The PDK used here is IHP SG13G2 with a modified .lib file: the timing, capacitance and power values were changed, while the .lef, .gds and wire RC files are unchanged. All results below are for the modified .lib, and differ from what the original PDK gives.

### config.mk
export PLATFORM = ihp-sg13g2
export DESIGN_NAME = lfsr_prbs_gen_stream
export DESIGN_NICKNAME = d
export VERILOG_FILES = /design/src/rtl/lfsr_prbs_gen_stream.sv
export SDC_FILE = /design/constraint.sdc
export NUM_CORES = 1
export LEC_CHECK = 0
export BUFFER_PORTS_ARGS = -buffer_cell sg13g2_buf_4
export CAP_MARGIN = 20
export CORE_MARGIN = 20
export CORE_UTILIZATION = 36
export CTS_CLUSTER_SIZE = 7
export DETAILED_ROUTE_END_ITERATION = 16
export GPL_ROUTABILITY_DRIVEN = 0
export LIB_FILES = /design/modified/sg13g2_stdcell_typ_1p20V_25C.lib
export PLACE_DENSITY = 0.53
export RECOVER_POWER = 100
export SYNTH_ARGS = -nofsm -noshare
export SYNTH_HDL_FRONTEND = slang
export SYNTH_SLANG_ARGS = --single-unit
### constraint.sdc
create_clock -name clk -period 4.1 [get_ports clk]
set_clock_uncertainty 0.1 [all_clocks]
set_input_delay 0.82 -clock clk [delete_from_list [all_inputs] [get_ports clk]]
set_output_delay 0.82 -clock clk [all_outputs]
set_load 0.05 [all_outputs]
### src/rtl/lfsr_prbs_gen_stream.sv
// rtl/lfsr_prbs_gen_stream.sv - Streaming PRBS word generator with burst, stop and error injection
// Contains the combinational lfsr stepper and the valid/ready PRBS stream front end.

module lfsr #(
  parameter int                    LFSR_WIDTH        = 31,
  parameter logic [LFSR_WIDTH-1:0] LFSR_POLY         = 31'h10000001,
  parameter string                 LFSR_CONFIG       = "FIBONACCI",
  parameter int                    LFSR_FEED_FORWARD = 0,
  parameter int                    REVERSE           = 0,
  parameter int                    DATA_WIDTH        = 8,
  parameter string                 STYLE             = "AUTO"
) (
  input  logic [DATA_WIDTH-1:0] data_in,
  input  logic [LFSR_WIDTH-1:0] state_in,
  output logic [DATA_WIDTH-1:0] data_out,
  output logic [LFSR_WIDTH-1:0] state_out
);

  localparam int N = LFSR_WIDTH + DATA_WIDTH;
  localparam logic [LFSR_WIDTH-1:0] TAPS = LFSR_POLY >> 1;

  typedef logic [N-1:0][N-1:0] mat_t;

  // Bit-serial reference: MSB of the word is the first bit in time unless REVERSE.
  function automatic logic [N-1:0] lfsr_eval(input logic [LFSR_WIDTH-1:0] s_in,
                                             input logic [DATA_WIDTH-1:0] d_in);
    logic [LFSR_WIDTH-1:0] s;
    logic [DATA_WIDTH-1:0] d;
    logic                  fb;
    logic                  din;
    int                    idx;
    s = s_in;
    d = '0;
    for (int i = DATA_WIDTH - 1; i >= 0; i--) begin
      idx = (REVERSE != 0) ? DATA_WIDTH - 1 - i : i;
      din = d_in[idx];
      if (LFSR_CONFIG == "GALOIS") begin
        fb     = s[LFSR_WIDTH-1] ^ din;
        d[idx] = fb;
        s      = {s[LFSR_WIDTH-2:0], 1'b0} ^ (fb ? LFSR_POLY : '0);
      end else begin
        fb     = s[LFSR_WIDTH-1] ^ (^(s & TAPS));
        d[idx] = fb ^ din;
        s      = {s[LFSR_WIDTH-2:0], (LFSR_FEED_FORWARD != 0) ? din : (fb ^ din)};
      end
    end
    return {s, d};
  endfunction

  // The stepper is linear over GF(2), so its response to each one-hot input gives the XOR masks.
  function automatic mat_t build_masks();
    mat_t           m;
    logic [N-1:0]   e;
    logic [N-1:0]   y;
    m = '0;
    for (int k = 0; k < N; k++) begin
      e    = '0;
      e[k] = 1'b1;
      y    = lfsr_eval(e[LFSR_WIDTH-1:0], e[N-1:LFSR_WIDTH]);
      for (int o = 0; o < N; o++) begin
        m[o][k] = y[o];
      end
    end
    return m;
  endfunction

  logic [N-1:0] result;

  if (STYLE == "LOOP") begin : g_loop
    assign result = lfsr_eval(state_in, data_in);
  end else begin : g_reduce
    localparam mat_t MASKS = build_masks();
    logic [N-1:0] x;
    assign x = {data_in, state_in};
    for (genvar o = 0; o < N; o++) begin : g_bit
      assign result[o] = ^(MASKS[o] & x);
    end
  end

  assign data_out  = result[DATA_WIDTH-1:0];
  assign state_out = result[N-1:DATA_WIDTH];

endmodule

module lfsr_prbs_gen_stream #(
  parameter int                    LFSR_WIDTH  = 31,
  parameter logic [LFSR_WIDTH-1:0] LFSR_POLY   = 31'h10000001,
  parameter logic [LFSR_WIDTH-1:0] LFSR_INIT   = {LFSR_WIDTH{1'b1}},
  parameter int                    REVERSE     = 0,
  parameter int                    INVERT      = 1,
  parameter int                    DATA_WIDTH  = 8,
  parameter string                 STYLE       = "AUTO",
  parameter int                    COUNT_WIDTH = 32
) (
  input  logic                   clk,
  input  logic                   rst_n,
  input  logic                   start,
  input  logic                   stop,
  input  logic [COUNT_WIDTH-1:0] burst_len,
  input  logic                   inject_err,
  input  logic [DATA_WIDTH-1:0]  err_mask,
  output logic [DATA_WIDTH-1:0]  m_data,
  output logic                   m_valid,
  input  logic                   m_ready,
  output logic                   m_last,
  output logic                   busy,
  output logic                   inject_pending,
  output logic [COUNT_WIDTH-1:0] word_count
);

  typedef enum logic [1:0] {IDLE, RUN, STOPPING} fsm_t;

  localparam logic [DATA_WIDTH-1:0]  INV_MASK = (INVERT != 0) ? '1 : '0;
  localparam logic [COUNT_WIDTH-1:0] ONE      = {{(COUNT_WIDTH-1){1'b0}}, 1'b1};

  fsm_t                   fsm_reg, fsm_next;
  logic [LFSR_WIDTH-1:0]  state_reg;
  logic [DATA_WIDTH-1:0]  out_reg;
  logic [DATA_WIDTH-1:0]  mask_reg;
  logic                   pending_reg;
  logic [COUNT_WIDTH-1:0] count_reg, count_next, count_inc;
  logic [COUNT_WIDTH-1:0] burst_len_reg, burst_next;
  logic                   load, load_init, handshake;
  logic [LFSR_WIDTH-1:0]  seed, lfsr_state;
  logic [DATA_WIDTH-1:0]  lfsr_data, apply_mask;

  lfsr #(
    .LFSR_WIDTH        (LFSR_WIDTH),
    .LFSR_POLY         (LFSR_POLY),
    .LFSR_CONFIG       ("FIBONACCI"),
    .LFSR_FEED_FORWARD (0),
    .REVERSE           (REVERSE),
    .DATA_WIDTH        (DATA_WIDTH),
    .STYLE             (STYLE)
  ) u_lfsr (
    .data_in   ('0),
    .state_in  (seed),
    .data_out  (lfsr_data),
    .state_out (lfsr_state)
  );

  assign m_valid        = (fsm_reg != IDLE);
  assign busy           = m_valid;
  assign handshake      = m_valid & m_ready;
  assign count_inc      = count_reg + ONE;
  assign m_data         = out_reg;
  assign word_count     = count_reg;
  assign inject_pending = pending_reg;
  assign m_last         = m_valid & (burst_len_reg != '0) & (count_reg == burst_len_reg - ONE);

  // A same-cycle inject_err takes precedence so its fresh mask lands on this load.
  assign seed       = load_init ? LFSR_INIT : state_reg;
  assign apply_mask = inject_err ? err_mask : (pending_reg ? mask_reg : '0);

  always_ff @(posedge clk or negedge rst_n) begin
    if (!rst_n) begin
      fsm_reg <= IDLE;
    end else begin
      fsm_reg <= fsm_next;
    end
  end

  always_comb begin
    fsm_next   = fsm_reg;
    load       = 1'b0;
    load_init  = 1'b0;
    count_next = count_reg;
    burst_next = burst_len_reg;
    case (fsm_reg)
      IDLE: begin
        if (start && !stop) begin
          load       = 1'b1;
          load_init  = 1'b1;
          count_next = '0;
          burst_next = burst_len;
          fsm_next   = RUN;
        end
      end
      RUN: begin
        if (handshake) begin
          count_next = count_inc;
          if ((burst_len_reg != '0) && (count_inc == burst_len_reg)) begin
            fsm_next = IDLE;
          end else if (stop) begin
            fsm_next = IDLE;
          end else begin
            load = 1'b1;
          end
        end else if (stop) begin
          fsm_next = STOPPING;
        end
      end
      STOPPING: begin
        if (handshake) begin
          count_next = count_inc;
          fsm_next   = IDLE;
        end
      end
      default: fsm_next = IDLE;
    endcase
  end

  always_ff @(posedge clk or negedge rst_n) begin
    if (!rst_n) begin
      state_reg     <= LFSR_INIT;
      out_reg       <= '0;
      mask_reg      <= '0;
      pending_reg   <= 1'b0;
      count_reg     <= '0;
      burst_len_reg <= '0;
    end else begin
      count_reg     <= count_next;
      burst_len_reg <= burst_next;
      if (load) begin
        state_reg <= lfsr_state;
        out_reg   <= lfsr_data ^ INV_MASK ^ apply_mask;
      end
      if (inject_err) begin
        mask_reg <= err_mask;
      end
      if (load) begin
        pending_reg <= 1'b0;
      end else if (inject_err) begin
        pending_reg <= 1'b1;
      end
    end
  end

endmodule

### ihp-sg13g2_excerpts/config.mk
# Excerpt of ihp-sg13g2/config.mk
# The design's config.mk overrides what is set with ?=.
export DONT_USE_CELLS += \
sg13g2_lgcp_1 \
sg13g2_sighold \
sg13g2_slgcp_1 \
sg13g2_dfrbp_2
export IO_PLACER_V ?= Metal2
export IO_PLACER_H ?= Metal3
export CORE_MARGIN ?= 17.5
export PLACE_DENSITY ?= 0.65
export MIN_ROUTING_LAYER    ?= Metal2
export MAX_ROUTING_LAYER    ?= Metal5
### ihp-sg13g2_excerpts/tech.lef
# Excerpt of ihp-sg13g2/lef/sg13g2_tech.lef
LAYER Metal1
  TYPE ROUTING ;
  DIRECTION HORIZONTAL ;
  PITCH 0.42 ;
  WIDTH 0.16 ;
END Metal1
LAYER Metal2
  TYPE ROUTING ;
  DIRECTION VERTICAL ;
  PITCH 0.48 ;
  WIDTH 0.20 ;
END Metal2
LAYER Metal3
  TYPE ROUTING ;
  DIRECTION HORIZONTAL ;
  PITCH 0.42 ;
  WIDTH 0.20 ;
END Metal3
LAYER Metal4
  TYPE ROUTING ;
  DIRECTION VERTICAL ;
  PITCH 0.48 ;
  WIDTH 0.20 ;
END Metal4
LAYER Metal5
  TYPE ROUTING ;
  DIRECTION HORIZONTAL ;
  PITCH 0.42 ;
  WIDTH 0.20 ;
END Metal5
# Excerpt of ihp-sg13g2/lef/sg13g2_stdcell.lef
SITE CoreSite
  CLASS CORE ;
  SIZE 0.48 BY 3.78 ;
END CoreSite
### ihp-sg13g2_excerpts/setRC.tcl
# Excerpt of ihp-sg13g2/setRC.tcl
# Resistance in kohm and capacitance in pF, per um of wire. Final timing uses extracted values instead.
set_layer_rc -layer Metal2 -resistance 2.53519E-03 -capacitance 1.69121E-04
set_layer_rc -layer Metal3 -resistance 1.54329E-03 -capacitance 1.82832E-04
set_layer_rc -layer Metal4 -resistance 6.31424E-04 -capacitance 1.66454E-04
set_layer_rc -layer Metal5 -resistance 6.84051E-04 -capacitance 8.57431E-05
set_wire_rc -signal -resistance 2.07259E-03 -capacitance 1.73072E-04
set_wire_rc -clock -resistance 2.48603E-03 -capacitance 1.44812E-04
### ihp-sg13g2_excerpts/modified/cells.lib
/* modified .lib (not the original values) */
/* An excerpt, not the whole library; the values are the modified ones that the flow read. Cells:
   for some kinds of gate, the type with the most total area after synthesis of the first run. It
   also covers part of the worst setup path after layout of the first run. Delay tables are given
   for some arcs of that path, cut to the rows and columns near its slews and loads. Of an arc's
   conditions, only those that set its delay on the path are kept. Further tables are examples, with
   their first few index points only. Other cells, attributes and tables are omitted. */
/* /design/modified/sg13g2_stdcell_typ_1p20V_25C.lib (modified) */
library (sg13g2_stdcell_typ_1p20V_25C) {
  delay_model : table_lookup;
  capacitive_load_unit (1,pf);
  leakage_power_unit : "1pW";
  time_unit : "1ns";
  voltage_unit : "1V";
  nom_voltage : 1.2;
  power_lut_template (POWER_7x7ds1) {
    variable_1 : input_transition_time;
    variable_2 : total_output_net_capacitance;
  }
  lu_table_template (TIMING_DELAY_7x7ds1) {
    variable_1 : input_net_transition;
    variable_2 : total_output_net_capacitance;
  }
  power_lut_template (passive_POWER_7x1ds1) {
    variable_1 : input_transition_time;
  }
  cell (sg13g2_a21oi_1) {
    area : 9.072;
    cell_leakage_power : 169.426;
    pin (Y) {
      direction : "output";
      function : "!((A1*A2)+B1)";
    }
    pin (A1) {
      direction : "input";
      capacitance : 0.00310434;
    }
    pin (A2) {
      direction : "input";
      capacitance : 0.00314097;
    }
    pin (B1) {
      direction : "input";
      capacitance : 0.00296464;
    }
  }
  cell (sg13g2_a221oi_1) {
    area : 14.5152;
    pin (Y) {
      direction : "output";
      function : "!((A1*A2)+(B1*B2)+C1)";
      timing () {
        related_pin : "B1";
        timing_sense : negative_unate;
        timing_type : combinational;
        when : "(A1 * !A2 * B2 * !C1)";
        cell_rise (TIMING_DELAY_7x7ds1) {
          index_1 ("0.0966, 0.174, 0.3294");
          index_2 ("0.001, 0.0234");
          values ( \
            "0.109895, 0.293355", \
            "0.127427, 0.316725", \
            "0.152944, 0.362052" \
          );
        }
      }
    }
    pin (A1) {
      direction : "input";
      capacitance : 0.00305555;
    }
    pin (A2) {
      direction : "input";
      capacitance : 0.00309254;
    }
    pin (B1) {
      direction : "input";
      capacitance : 0.00301227;
    }
    pin (B2) {
      direction : "input";
      capacitance : 0.00311121;
    }
    pin (C1) {
      direction : "input";
      capacitance : 0.00294158;
    }
  }
  cell (sg13g2_and2_1) {
    area : 9.072;
    cell_leakage_power : 167.884;
    pin (X) {
      direction : "output";
      function : "(A*B)";
      timing () {
        related_pin : "A";
        timing_sense : positive_unate;
        timing_type : combinational;
        cell_rise (TIMING_DELAY_7x7ds1) {
          index_1 ("0.0186, 0.0966");
          index_2 ("0.001, 0.0234, 0.039");
          values ( \
            "0.0404415, 0.0824, 0.109059", \
            "0.0600772, 0.102629, 0.129242" \
          );
        }
      }
    }
    pin (A) {
      direction : "input";
      capacitance : 0.00246628;
    }
    pin (B) {
      direction : "input";
      capacitance : 0.00246004;
    }
  }
  cell (sg13g2_buf_1) {
    area : 7.2576;
    cell_leakage_power : 130.174;
    pin (X) {
      direction : "output";
      function : "A";
      timing () {
        related_pin : "A";
        timing_sense : positive_unate;
        timing_type : combinational;
        cell_fall (TIMING_DELAY_7x7ds1) {
          index_1 ("0.0186, 0.0966, 0.174");
          index_2 ("0.039, 0.0648, 0.108");
          values ( \
            "0.0885199, 0.124104, 0.183611", \
            "0.109793, 0.145405, 0.204919", \
            "0.123084, 0.158791, 0.218281" \
          );
        }
      }
    }
    pin (A) {
      direction : "input";
      capacitance : 0.00237656;
    }
  }
  cell (sg13g2_dfrbpq_1) {
    area : 48.9888;
    cell_leakage_power : 735.143;
    pin (Q) {
      direction : "output";
      function : "IQ";
      timing () {
        related_pin : "CLK";
        timing_sense : non_unate;
        timing_type : rising_edge;
        cell_rise (TIMING_DELAY_7x7ds1) {
          index_1 ("0.0186, 0.0966");
          index_2 ("0.0234, 0.039");
          values ( \
            "0.194969, 0.233087", \
            "0.228538, 0.266758" \
          );
        }
      }
    }
    pin (CLK) {
      direction : "input";
      capacitance : 0.00329592;
      internal_power () {
        rise_power (passive_POWER_7x1ds1) {
          index_1 ("0.0186, 0.0966");
          values ( \
            "0.0111573, 0.0107671" \
          );
        }
      }
    }
    pin (D) {
      direction : "input";
      capacitance : 0.00168935;
    }
    pin (RESET_B) {
      direction : "input";
      capacitance : 0.00605313;
    }
    ff (IQ,IQN) {
      clear : "RESET_B'";
      clocked_on : "CLK";
      next_state : "D";
    }
  }
  cell (sg13g2_inv_1) {
    area : 5.4432;
    cell_leakage_power : 76.8639;
    pin (Y) {
      direction : "output";
      function : "!(A)";
      timing () {
        related_pin : "A";
        timing_sense : negative_unate;
        timing_type : combinational;
        cell_rise (TIMING_DELAY_7x7ds1) {
          index_1 ("0.0186, 0.0966");
          index_2 ("0.001, 0.0234");
          values ( \
            "0.0203591, 0.0840479", \
            "0.0394351, 0.126105" \
          );
        }
      }
    }
    pin (A) {
      direction : "input";
      capacitance : 0.00318287;
    }
  }
  cell (sg13g2_mux2_1) {
    area : 18.144;
    cell_leakage_power : 480.361;
    pin (X) {
      direction : "output";
      function : "(!S*A0)+(S*A1)";
      timing () {
        related_pin : "A0";
        timing_sense : positive_unate;
        timing_type : combinational;
        cell_rise (TIMING_DELAY_7x7ds1) {
          index_1 ("0.0186, 0.0966, 0.174");
          index_2 ("0.001, 0.0234, 0.039");
          values ( \
            "0.049768, 0.0942547, 0.122218", \
            "0.0721395, 0.116836, 0.14486", \
            "0.0873632, 0.132622, 0.160736" \
          );
        }
      }
      internal_power () {
        related_pin : "S";
        rise_power (POWER_7x7ds1) {
          index_1 ("0.0186, 0.0966");
          index_2 ("0.001, 0.0234");
          values ( \
            "0.0134336, 0.0139969", \
            "0.0132984, 0.0138332" \
          );
        }
      }
    }
    pin (A0) {
      direction : "input";
      capacitance : 0.00336447;
    }
    pin (A1) {
      direction : "input";
      capacitance : 0.00349038;
    }
    pin (S) {
      direction : "input";
      capacitance : 0.00611088;
    }
  }
  cell (sg13g2_nand3_1) {
    area : 9.072;
    cell_leakage_power : 185.704;
    pin (Y) {
      direction : "output";
      function : "!(A*B*C)";
      timing () {
        related_pin : "C";
        timing_sense : negative_unate;
        timing_type : combinational;
        cell_fall (TIMING_DELAY_7x7ds1) {
          index_1 ("0.0966, 0.174, 0.3294");
          index_2 ("0.001, 0.0234, 0.039");
          values ( \
            "0.0489068, 0.13202, 0.187143", \
            "0.0589345, 0.147608, 0.203457", \
            "0.0727169, 0.174303, 0.233369" \
          );
        }
      }
    }
    pin (A) {
      direction : "input";
      capacitance : 0.0037437;
    }
    pin (B) {
      direction : "input";
      capacitance : 0.00391234;
    }
    pin (C) {
      direction : "input";
      capacitance : 0.00387292;
    }
  }
  cell (sg13g2_nor3_1) {
    area : 9.072;
    cell_leakage_power : 135.97;
    pin (Y) {
      direction : "output";
      function : "!(A+B+C)";
    }
    pin (A) {
      direction : "input";
      capacitance : 0.00355296;
    }
    pin (B) {
      direction : "input";
      capacitance : 0.00356627;
    }
    pin (C) {
      direction : "input";
      capacitance : 0.00342054;
    }
  }
  cell (sg13g2_nor4_2) {
    area : 21.7728;
    pin (Y) {
      direction : "output";
      function : "!(A+B+C+D)";
      timing () {
        related_pin : "A";
        timing_sense : negative_unate;
        timing_type : combinational;
        cell_rise (TIMING_DELAY_7x7ds1) {
          index_1 ("0.0186, 0.0966");
          index_2 ("0.001, 0.0468, 0.078");
          values ( \
            "0.0989716, 0.343641, 0.50774", \
            "0.121627, 0.366787, 0.531474" \
          );
        }
      }
    }
    pin (A) {
      direction : "input";
      capacitance : 0.00679548;
    }
    pin (B) {
      direction : "input";
      capacitance : 0.00674625;
    }
    pin (C) {
      direction : "input";
      capacitance : 0.00669303;
    }
    pin (D) {
      direction : "input";
      capacitance : 0.00653008;
    }
  }
  cell (sg13g2_o21ai_1) {
    area : 9.072;
    cell_leakage_power : 173.497;
    pin (Y) {
      direction : "output";
      function : "!((A1+A2)*B1)";
      timing () {
        related_pin : "A1";
        timing_sense : negative_unate;
        timing_type : combinational;
        cell_rise (TIMING_DELAY_7x7ds1) {
          index_1 ("0.0186, 0.0966");
          index_2 ("0.001, 0.0234");
          values ( \
            "0.0461206, 0.154303", \
            "0.0657903, 0.176662" \
          );
        }
      }
      internal_power () {
        related_pin : "B1";
        rise_power (POWER_7x7ds1) {
          index_1 ("0.0186, 0.0966, 0.174");
          index_2 ("0.001, 0.0234");
          values ( \
            "0.00252016, 0.0032844", \
            "0.00229194, 0.00293317", \
            "0.00251259, 0.00271791" \
          );
        }
      }
    }
    pin (A1) {
      direction : "input";
      capacitance : 0.00377614;
    }
    pin (A2) {
      direction : "input";
      capacitance : 0.00374147;
    }
    pin (B1) {
      direction : "input";
      capacitance : 0.00359479;
    }
  }
  cell (sg13g2_or3_1) {
    area : 12.7008;
    cell_leakage_power : 240.188;
    pin (X) {
      direction : "output";
      function : "(A+B+C)";
    }
    pin (A) {
      direction : "input";
      capacitance : 0.00303525;
    }
    pin (B) {
      direction : "input";
      capacitance : 0.00295733;
    }
    pin (C) {
      direction : "input";
      capacitance : 0.0028116;
    }
  }
  cell (sg13g2_or4_1) {
    area : 14.5152;
    pin (X) {
      direction : "output";
      function : "(A+B+C+D)";
      timing () {
        related_pin : "C";
        timing_sense : positive_unate;
        timing_type : combinational;
        cell_fall (TIMING_DELAY_7x7ds1) {
          index_1 ("0.0186, 0.0966, 0.174");
          index_2 ("0.0234, 0.039");
          values ( \
            "0.227589, 0.265205", \
            "0.251229, 0.288691", \
            "0.271227, 0.308735" \
          );
        }
      }
    }
    pin (A) {
      direction : "input";
      capacitance : 0.00302778;
    }
    pin (B) {
      direction : "input";
      capacitance : 0.00292167;
    }
    pin (C) {
      direction : "input";
      capacitance : 0.00288334;
    }
    pin (D) {
      direction : "input";
      capacitance : 0.00278728;
    }
  }
  cell (sg13g2_xnor2_1) {
    area : 14.5152;
    cell_leakage_power : 297.994;
    pin (Y) {
      direction : "output";
      function : "!(A^B)";
      timing () {
        related_pin : "A";
        timing_sense : non_unate;
        timing_type : combinational;
        cell_rise (TIMING_DELAY_7x7ds1) {
          index_1 ("0.0186, 0.0966, 0.174");
          index_2 ("0.001, 0.0234, 0.039");
          values ( \
            "0.056028, 0.192007, 0.284637", \
            "0.0843959, 0.22514, 0.318145", \
            "0.102019, 0.253758, 0.347566" \
          );
        }
      }
    }
    pin (A) {
      direction : "input";
      capacitance : 0.00528448;
    }
    pin (B) {
      direction : "input";
      capacitance : 0.00478301;
    }
  }
}
Results with the modified .lib:
The excerpt's cells in the synthesized netlist of the first run

Instances and area:

| cell                          | number | total area (µm²) |
|---|---|---|
| dfrbpq_1                      | 114    | 5584.7 |
| mux2_1                        | 61     | 1106.8 |
| o21ai_1                       | 71     | 644.1 |
| nand3_1                       | 49     | 444.5 |
| buf_1                         | 47     | 341.1 |
| xnor2_1                       | 19     | 275.8 |
| a21oi_1                       | 27     | 244.9 |
| nor3_1                        | 26     | 235.9 |
| inv_1                         | 38     | 206.8 |
| and2_1                        | 19     | 172.4 |
| or3_1                         | 8      | 101.6 |
| a221oi_1                      | 5      | 72.6 |
| or4_1                         | 5      | 72.6 |
| nor4_2                        | 2      | 43.5 |
| types not in the excerpt (17) | 217    | 2266.1 |
| total                         | 708    | 11813.5 |

Cell delays on the worst setup path of the routed design of the first run

Loads are pin plus wire capacitance. Wire resistance can move a delay away from a plain table lookup.

Path kind: register to output
Launch clock arrival: 0.2158 ns

Arc by arc:

| cell     | timing arc | transitions  | wire delay to the input (ns) | input slew (ns) | fanout | output load (pF) | arc delay (ns) | output arrival (ns) |
|---|---|---|---|---|---|---|---|---|
| dfrbpq_1 | CLK -> Q   | rise -> rise | 0.0000                       | 0.0144          | 7      | 0.0368           | 0.2257         | 0.4415 |
| nand3_1  | C -> Y     | rise -> fall | 0.0005                       | 0.1358          | 4      | 0.0198           | 0.1261         | 0.5680 |
| buf_1    | A -> X     | fall -> fall | 0.0003                       | 0.1099          | 7      | 0.0407           | 0.1141         | 0.6825 |
| nor4_2   | A -> Y     | fall -> rise | 0.0003                       | 0.0813          | 8      | 0.0461           | 0.3582         | 1.0409 |
| nand3_1  | B -> Y     | rise -> fall | 0.0005                       | 0.3888          | 4      | 0.0178           | 0.1626         | 1.2040 |
| a221oi_1 | B1 -> Y    | fall -> rise | 0.0001                       | 0.1266          | 1      | 0.0098           | 0.1898         | 1.3939 |
| nand4_1  | A -> Y     | rise -> fall | 0.0001                       | 0.1664          | 1      | 0.0049           | 0.0796         | 1.4737 |
| or4_1    | C -> X     | fall -> fall | 0.0000                       | 0.0650          | 3      | 0.0242           | 0.2433         | 1.7170 |
| nor3_1   | B -> Y     | fall -> rise | 0.0007                       | 0.0958          | 1      | 0.0038           | 0.1079         | 1.8257 |
| buf_1    | A -> X     | rise -> rise | 0.0000                       | 0.0937          | 1      | 0.0556           | 0.1467         | 1.9724 |

Arrival: 1.9736 ns
Required time: 3.1800 ns
Path slack: 1.2064 ns

Results with the modified .lib:
==> results of run 1 <==
==> where the power goes <==
group / switching, uW / internal, uW
Clock: 493 / 1420
Combinational: 241 / 239
Sequential: 90.2 / 1690
==> per-stage QoR <==
step,total power (uW),std cells,util
global route,4310,868,0.445
CTS,4220,868,0.455
floorplan,2120,708,-
detailed placement,2300,805,0.406
global placement,2290,805,0.406
finish,4170,868,0.445
==> kinds of logic (layout without fill, tap and decap cells) <==
group                     Yosys count  in the layout  synth area share
AOI/OAI and AO/OA                 123            123             0.103
xor gates and xnor gates           29             29            0.0356
buffers and inverters             102            262            0.0665
DFF                               114            114             0.473
muxes                              61             61            0.0937
and+or+nand+nor                   279            279             0.229
==> worst paths after layout <==
check	end
max in group asynchronous	burst_len_reg[8]$_DFFE_PN0P_
min in group asynchronous	mask_reg[0]$_DFFE_PN0P_
hold reg to reg	state_reg[8]$_DFFE_PN1P_
setup reg to reg	state_reg[11]$_DFFE_PN1P_
hold / removal	state_reg[8]$_DFFE_PN1P_
setup / recovery	m_last
==> critical path, cell delays in order, from the launching register on <==
cell,delay (ns)
dfrbpq_1,0.23
nand3_1,0.13
buf_1,0.11
nor4_2,0.36
nand3_1,0.16
a221oi_1,0.19
nand4_1,0.08
or4_1,0.24
nor3_1,0.11
buf_1,0.15
==> cells in the mapped netlist, drive strengths merged (10+ instances only) <==
master	count	area, um2
a21o	19	241
a21oi	27	245
and2	19	172
buf	64	579
dfrbpq	114	5580
inv	38	207
mux2	61	1110
nand2	32	232
nand2b	23	209
nand3	49	445
nand3b	13	165
nand4	27	294
nor2	26	189
nor2b	17	154
nor3	27	252
nor4	14	174
o21ai	71	644
xnor2	19	276
xor2	10	145
==> layer usage <==
metal   track usage  wire length (um)  vias up  part of all wire
Metal1            -                 -     2881                 -
Metal2        0.194             15000     2604              0.57
Metal3        0.105             10400      123              0.39
Metal4      0.00172               985        6             0.037
Metal5            0                78        -            0.0029
==> layout make-up <==
class                           count  area, um2
Fill cell                        1962      17900
Sequential cell                   114       5580
Multi-Input combinational cell    492       5440
Clock buffer                       49       1500
Timing Repair Buffer              161       1480
Inverter                           38        207
Clock inverter                     14       76.2
==> metrics.cfg, run 1 <==
[worst_setup_path]
path_class = reg2out
critPathArrivalTime_ns = 1.97
cp-startpoint = word_count[2]$_DFFE_PN0P_
rrSetupSlack_ns = 1.43
crit_fanout = 8
rr_startpoint = word_count[2]$_DFFE_PN0P_
cp.required_ns = 3.18
cp-start-kind = flip-flop
endpoint_kind = output port
rr_worst_depth = 16

[sta]
worst_pin_slew_ns = 0.487
drv_slew = 0
setup_tns_ns = 0
fmax_ghz = 0.346
post-route-period-util = 0.706
slew_headroom = 0.806
fanout_violations = 1
rsz0062_at_grt = false
fin_hold_ws_ns = 0.131
fin_crit_ns = 2.89
setup_violations = 0
finalHoldViolCount = 0
setup_slack_ns = 1.21

[synthesis]
synthesis.area_mm2 = 0.0118
synthCells = 708
synthFlopType = dfrbpq_1
ys.warnings.count = 1
ys_seq_area_frac = 0.473
avgSynthCellArea_um2 = 16.7
yosysUniqueCellTypes = 31
synth_nets = 754
ys_seq_elements = 114

[route]
postRouteAntennaNets = 0
drt_iter0_markers = 334
num_vias = 5614
drt-total-wl_um = 26500
dr.pass1.iters = 4
wl_per_cell_um = 30.5
vias_per_cell = 6.47
drc_errors = 0

[clock_tree]
root_buffer = buf_8
clk_pin_slew_worst_paths_ns = 0.01
clockBufferDepth = 3
clock_sinks = 114
cts_hold_buffers = 0
cts_resized = 0
cts_tree = done
cts_buffers = 49
clk_latency_ns = 0.22
cts_setup_buffers = 0
htree_levels = 5

[layout]
design_area_mm2 = 0.0143
diodes = 0
layout.cells.most_common = buf_1
mostFrequentLayoutCells = 118 x buf_1, 114 x dfrbpq_1, 71 x o21ai_1
area_growth_pct = 21.0
final_nets = 902
drive_gt1_frac = 0.107

[die]
die_w_um = 221
dieArea_mm2 = 0.0489
fp.dieH_um = 221
pin_count = 90
rows = 47
start_util = 0.367
nWellTaps = 0
core_mm2 = 0.0321

[pwr]
p_leak_uw = 1.64
vdd_drop_max_uv = 4180
cellPowerDensity_mw_per_mm2 = 292

[global_route]
grt_pass1_wl_um = 40600
antenna_found_initial = 0
grt_usage = 0.0726
grt_overflow = 0
grt_pass1_vias = 5775
grt_max_degree = 17

[place]
pre_cts_ws_ns = 1.45
placed_cell_area_mm2 = 0.0130
io_buffers = 89
dpl.hpwl_um = 20500

[min_path]
min-delay-start = state_reg[8]$_DFFE_PN1P_
hp-class = reg2reg
hold_path_depth = 2

[job]
max-cap-violations = 0

[status]
status = finished with violations
violations = max-fanout violations

No activity file was read; power rests on OpenSTA's default activity.
==> inputs of run 2 (changes only) <==
==> constraint.sdc (replaced) <==
create_clock -name clk -period 2.9 [get_ports clk]
set_clock_uncertainty 0.1 [all_clocks]
set_input_delay 0.58 -clock clk [delete_from_list [all_inputs] [get_ports clk]]
set_output_delay 0.58 -clock clk [all_outputs]
set_load 0.05 [all_outputs]
Results with the modified .lib:
==> run 2 against run 1 <==
Effect of this change: the flow still finishes with violations (max-fanout violations); critical path depth is 1 lower; die area stayed put; via count is 0.53% higher; final cell count is 1.0% higher; combinational power is 40% higher; clock power is 41% higher; sequential power is 42% higher; critical path type unchanged; highest routed layer is now Metal4.
==> metrics.cfg, run 2 (synthesis gave the netlist of run 1 again) <==
[status]
status = finished with violations
violations = max-fanout violations

[clock_tree]
cts_resized = 0  ; unchanged
clock_sinks = 114  ; unchanged
cts_setup_buffers = 0  ; unchanged
cts_hold_buffers = 0  ; unchanged
clk_pin_slew_worst_paths_ns = 0.01  ; about the same
clk_latency_ns = 0.22  ; about the same
root_buffer = buf_8
htree_levels = 5  ; unchanged
cts_buffers = 49  ; unchanged
clockBufferDepth = 3  ; unchanged
cts_tree = done

[sta]
drv_slew = 0  ; unchanged
slew_headroom = 0.800  ; -0.00569
rsz0062_at_grt = false
fanout_violations = 1  ; unchanged
setup_violations = 0  ; unchanged
worst_pin_slew_ns = 0.501  ; +0.0143 ns
setup_tns_ns = 0  ; unchanged
fin_crit_ns = 2.63
fmax_ghz = 0.381
post-route-period-util = 0.906
setup_slack_ns = 0.273  ; -0.934 ns
finalHoldViolCount = 0  ; unchanged

[worst_setup_path]
worstPathCellList = nand3_1 > nor4_1 > and2_1 > a221oi_1 > or4_1 > or4_1 > nor3_1 > buf_4
worst_path_most_repeated_cell = or4_1
crit_fanout = 8  ; unchanged
cp.required_ns = 2.22  ; -0.96 ns
endpoint_kind = output port
crit_path_top_delay_cell = nor4_1
critPathArrivalTime_ns = 1.95  ; -0.02 ns
cp-start-kind = flip-flop
path_class = reg2out
cpPeakStageDelay_ns = 0.47  ; +0.11 ns

[place]
dpl.cell_count = 814  ; +1.1%
dpl.hpwl_um = 20300  ; -1.2%
io_buffers = 89  ; unchanged
pre_cts_ws_ns = 0.542  ; -0.907 ns

[pwr]
cellPowerDensity_mw_per_mm2 = 410  ; +41%
fin_total_pwr_uw = 5890  ; +41%
vdd_drop_max_uv = 6220  ; +49%
p_leak_uw = 1.64  ; +0.37%

[route]
drt-total-wl_um = 25700  ; -3.1%
num_vias = 5644  ; +0.53%
postRouteAntennaNets = 0  ; unchanged
dr.pass1.iters = 5  ; +1
drt_iter0_markers = 308  ; -7.8%
vias_per_cell = 6.44  ; -0.50%
drc_errors = 0  ; unchanged
wl_per_cell_um = 29.3  ; -4.1%

[die]
nWellTaps = 0  ; unchanged
fp.dieH_um = 221  ; unchanged
pin_count = 90  ; unchanged
start_util = 0.367  ; unchanged
core_mm2 = 0.0321  ; unchanged
rows = 47  ; unchanged
die_w_um = 221  ; unchanged
dieArea_mm2 = 0.0489  ; unchanged

[layout]
final_nets = 911  ; +1.0%
drive_gt1_frac = 0.105  ; -0.00224
area_growth_pct = 21.5
post-route-util = 0.446  ; +0.00169
mostFrequentLayoutCells = 126 x buf_1, 114 x dfrbpq_1, 71 x o21ai_1
fillers = 1937  ; -1.3%
layout.cells.non_filler = 877  ; +1.0%
diodes = 0  ; unchanged
layout.cells.most_common = buf_1

[job]
max-cap-violations = 0  ; unchanged

[global_route]
grt_pass1_wl_um = 39800  ; -1.9%
grt_max_degree = 17  ; unchanged
grt_pass1_vias = 5762  ; -0.23%
grt_usage = 0.0707  ; -0.00193
grt_overflow = 0  ; unchanged
antenna_found_initial = 0  ; unchanged

[min_path]
hp-class = reg2reg

## run 2: path summary, 6_finish.rpt
| path | start | to | slack, ns | depth (start not counted) |
|---|---|---|---|---|
| min in group asynchronous | rst_n | state_reg[30]$_DFFE_PN1P_ | 0.52 | 1 |
| max in group asynchronous | rst_n | burst_len_reg[23]$_DFFE_PN0P_ | 1.65 | 5 |
| max | word_count[9]$_DFFE_PN0P_ | m_last | 0.27 | 8 |
| min reg2reg | state_reg[13]$_DFFE_PN1P_ | state_reg[13]$_DFFE_PN1P_ | 0.13 | 2 |
| max reg2reg | word_count[9]$_DFFE_PN0P_ | m_data[1]$_DFFE_PN0P_ | 0.44 | 12 |
| min | state_reg[13]$_DFFE_PN1P_ | state_reg[13]$_DFFE_PN1P_ | 0.13 | 2 |
## run 2: power by group
part | total, uW | internal (uW) | switching (uW)
clock | 2700 | 2010 | 690
sequential | 2520 | 2390 | 127
combinational | 674 | 339 | 335
## run 2: layout make-up
| type | count | area [um2] | share of cell area |
|---|---|---|---|
| Clock inverter | 14 | 76.2 | 0.00531 |
| Timing Repair Buffer | 170 | 1550 | 0.108 |
| Inverter | 38 | 207 | 0.0144 |
| Sequential cell | 114 | 5580 | 0.389 |
| Multi-Input combinational cell | 492 | 5430 | 0.378 |
| Clock buffer | 49 | 1500 | 0.105 |
## run 2: worst max-delay path: cells and delay by family (launching register included)
kind                   cells  cell delay [ns]
flip-flops                 1             0.20
AO/OA/AOI/OAI              1             0.09
AND/OR/NAND/NOR            6             1.32
buffers and inverters      1             0.10
## run 2: metal layers
layer,share of wire,GRT usage,wire length (um)
Metal5,0,0,0
Metal4,0.026,0,668
Metal3,0.41,0.106,10600
Metal2,0.56,0.185,14400
## run 2: stage by stage
step                hold slack, ns  cell area (um2)
floorplan                    0.118            11800
global placement             0.127            13100
detailed placement           0.128            13100
CTS                          0.126            14700
global route                 0.140            14400
finish                       0.132            14400
==> inputs of run 3 (changes only) <==
--- a/config.mk
+++ b/config.mk
@@ -9,6 +9,7 @@
 export CAP_MARGIN = 20
 export CORE_MARGIN = 20
 export CORE_UTILIZATION = 36
+export CTS_BUF_LIST = sg13g2_buf_16
 export CTS_CLUSTER_SIZE = 7
 export DETAILED_ROUTE_END_ITERATION = 16
 export GPL_ROUTABILITY_DRIVEN = 0
Results with the modified .lib:
==> run 3 against run 2 <==
Effect of this change: the run still ends with max-fanout violations unresolved; clock-buffer cell count did not move; clock power is 42% higher; maximum frequency up 3.5%; worst hold slack worse by 0.0017 ns; global-route usage hardly changed; critical path depth unchanged; highest routed layer unchanged.
==> metrics.cfg, run 3 (synthesis gave the netlist of run 1 again) <==
[status]
status = finished with violations
violations = max-fanout violations

[sta]
rsz0062_at_grt = false
slew_headroom = 0.812  ; +0.0121
setup_tns_ns = 0  ; unchanged
post-route-period-util = 0.876  ; -0.0302
fin_crit_ns = 2.54  ; -0.0876 ns
worst_pin_slew_ns = 0.470  ; -0.0304 ns
fmax_ghz = 0.394  ; +3.5%
setup_violations = 0  ; unchanged
finalHoldViolCount = 0  ; unchanged
fanout_violations = 1  ; unchanged
drv_slew = 0  ; unchanged

[worst_setup_path]
cpPeakStageDelay_ns = 0.45  ; -0.02 ns
cp.required_ns = 2.22  ; about the same
critPathArrivalTime_ns = 1.86  ; -0.09 ns
endpoint_kind = output port
worst_path_most_repeated_cell = or4_1
cp.buffers_inverters = 1  ; unchanged
worstPathCellList = nand3_1 > nor4_1 > and2_1 > a221oi_1 > or4_1 > or4_1 > nor3_1 > buf_4
crit_path_top_delay_cell = nor4_1
crit_fanout = 8  ; unchanged
cp-start-kind = flip-flop
path_class = reg2out
critical_path.top_delay_family = simple AND/OR/NAND/NOR gates

[global_route]
grt_pass1_wl_um = 39800  ; -0.18%
grt_overflow = 0  ; unchanged
grt_max_degree = 17  ; unchanged
grt_pass1_vias = 5766  ; +0.069%
antenna_found_initial = 0  ; unchanged
grt_usage = 0.0709  ; +0.000179

[layout]
ff_latch_area_mm2 = 0.00558  ; unchanged
fillers = 1871  ; -3.4%
multi_input_area_mm2 = 0.00543  ; unchanged
drive_gt1_frac = 0.105  ; unchanged
diodes = 0  ; unchanged
area_growth_pct = 27.6
layout.cells.most_common = buf_1
mostFrequentLayoutCells = 126 x buf_1, 114 x dfrbpq_1, 71 x o21ai_1
design_area_mm2 = 0.0151  ; +5.0%
final_nets = 911  ; unchanged

[route]
dr.pass1.iters = 5  ; unchanged
wl_metal2_um = 14200  ; -2.0%
drc_errors = 0  ; unchanged
metal3RoutedLength_um = 10600  ; +0.52%
wl_per_cell_um = 29.4  ; +0.27%
postRouteAntennaNets = 0  ; unchanged
drt_iter0_markers = 291  ; -5.5%
wl_metal4_um = 972  ; +46%
drt-total-wl_um = 25700  ; +0.27%
num_vias = 5615  ; -0.51%
vias_per_cell = 6.40  ; -0.51%

[clock_tree]
clock_sinks = 114  ; unchanged
root_buffer = buf_16
clk_latency_ns = 0.17  ; -0.05 ns
cts_hold_buffers = 0  ; unchanged
cts_setup_buffers = 0  ; unchanged
clockBufferDepth = 3  ; unchanged
cts_tree = done
htree_levels = 5  ; unchanged
cts_resized = 0  ; unchanged
cts_buffers = 49  ; unchanged
clk_pin_slew_worst_paths_ns = 0.01  ; about the same

[die]
fp.dieH_um = 221  ; unchanged
die_w_um = 221  ; unchanged
pin_count = 90  ; unchanged
start_util = 0.367  ; unchanged
nWellTaps = 0  ; unchanged
core_mm2 = 0.0321  ; unchanged
rows = 47  ; unchanged
dieArea_mm2 = 0.0489  ; unchanged

[pwr]
clkPwrFrac = 0.546  ; +0.088
cellPowerDensity_mw_per_mm2 = 467  ; +14%
p_seq_frac = 0.358  ; -0.069
switching_share = 0.183  ; -0.0121
p_sw_uw = 1290  ; +12%
p_int_uw = 5740  ; +21%
p_comb_frac = 0.096  ; -0.018
fin_total_pwr_uw = 7030  ; +19%
vdd_drop_max_uv = 9460  ; +52%
p_leak_uw = 1.61  ; -1.9%

[job]
max-cap-violations = 0  ; unchanged

[place]
dpl.hpwl_um = 20300  ; unchanged
io_buffers = 89  ; unchanged
placed_cell_area_mm2 = 0.0131  ; unchanged

[min_path]
hp-class = reg2reg

==> run 3: cell count changes in the layout (fill, tap and decap cells not counted) <==
cell / delta
buf_16: +33
buf_8: -33
==> run 3: worst min-delay path, stage by stage (launching register included) <==
cell and delay (ns):
dfrbpq_1 0.15, nand3_1 0.02, o21ai_1 0.03
==> run 3: final cells by class <==
class / instances / area share
Sequential cell: 114 / 0.371
Multi-Input combinational cell: 492 / 0.360
Clock buffer: 49 / 0.148
Timing Repair Buffer: 170 / 0.103
Inverter: 38 / 0.0137
Clock inverter: 14 / 0.00506
==> run 3: per-stage QoR <==
| stage | std cells | worst slack, ns | utilization | hold WS [ns] |
|---|---|---|---|---|
| detailed placement | 814 | 0.542 | 0.408 | 0.128 |
| floorplan | 708 | 0.395 | - | 0.118 |
| CTS | 877 | 0.326 | 0.480 | 0.131 |
| global placement | 814 | 0.578 | 0.408 | 0.127 |
| global route | 877 | 0.119 | 0.469 | 0.139 |
| finish | 877 | 0.361 | 0.469 | 0.130 |
==> run 3: worst paths after layout <==
kind / slack (ns) / depth (start not counted) / start / end
max in group asynchronous: 1.60 / 5 / rst_n / burst_len_reg[21]$_DFFE_PN0P_
worst min-delay path: 0.13 / 2 / state_reg[13]$_DFFE_PN1P_ / state_reg[13]$_DFFE_PN1P_
worst max-delay path: 0.36 / 8 / word_count[9]$_DFFE_PN0P_ / m_last
worst max register to register: 0.47 / 12 / word_count[9]$_DFFE_PN0P_ / m_data[1]$_DFFE_PN0P_
min in group asynchronous: 0.57 / 1 / rst_n / state_reg[30]$_DFFE_PN1P_
worst min register to register: 0.13 / 2 / state_reg[13]$_DFFE_PN1P_ / state_reg[13]$_DFFE_PN1P_
==> run 3: per-layer routing <==
metal | vias to the layer above | share of wire | track usage
Metal4 | 0 | 0.038 | 0.00181
Metal1 | 2904 | - | -
Metal3 | 146 | 0.41 | 0.106
Metal2 | 2565 | 0.55 | 0.184
Metal5 | - | 0 | 0
==> run 3: power by group through the flow <==
stage	clock network (uW)	registers (uW)	logic (uW)
floorplan	0	2540	454
global placement	0	2530	702
detailed placement	0	2530	711
CTS	3870	2530	714
global route	3960	2540	729
finish	3840	2520	672
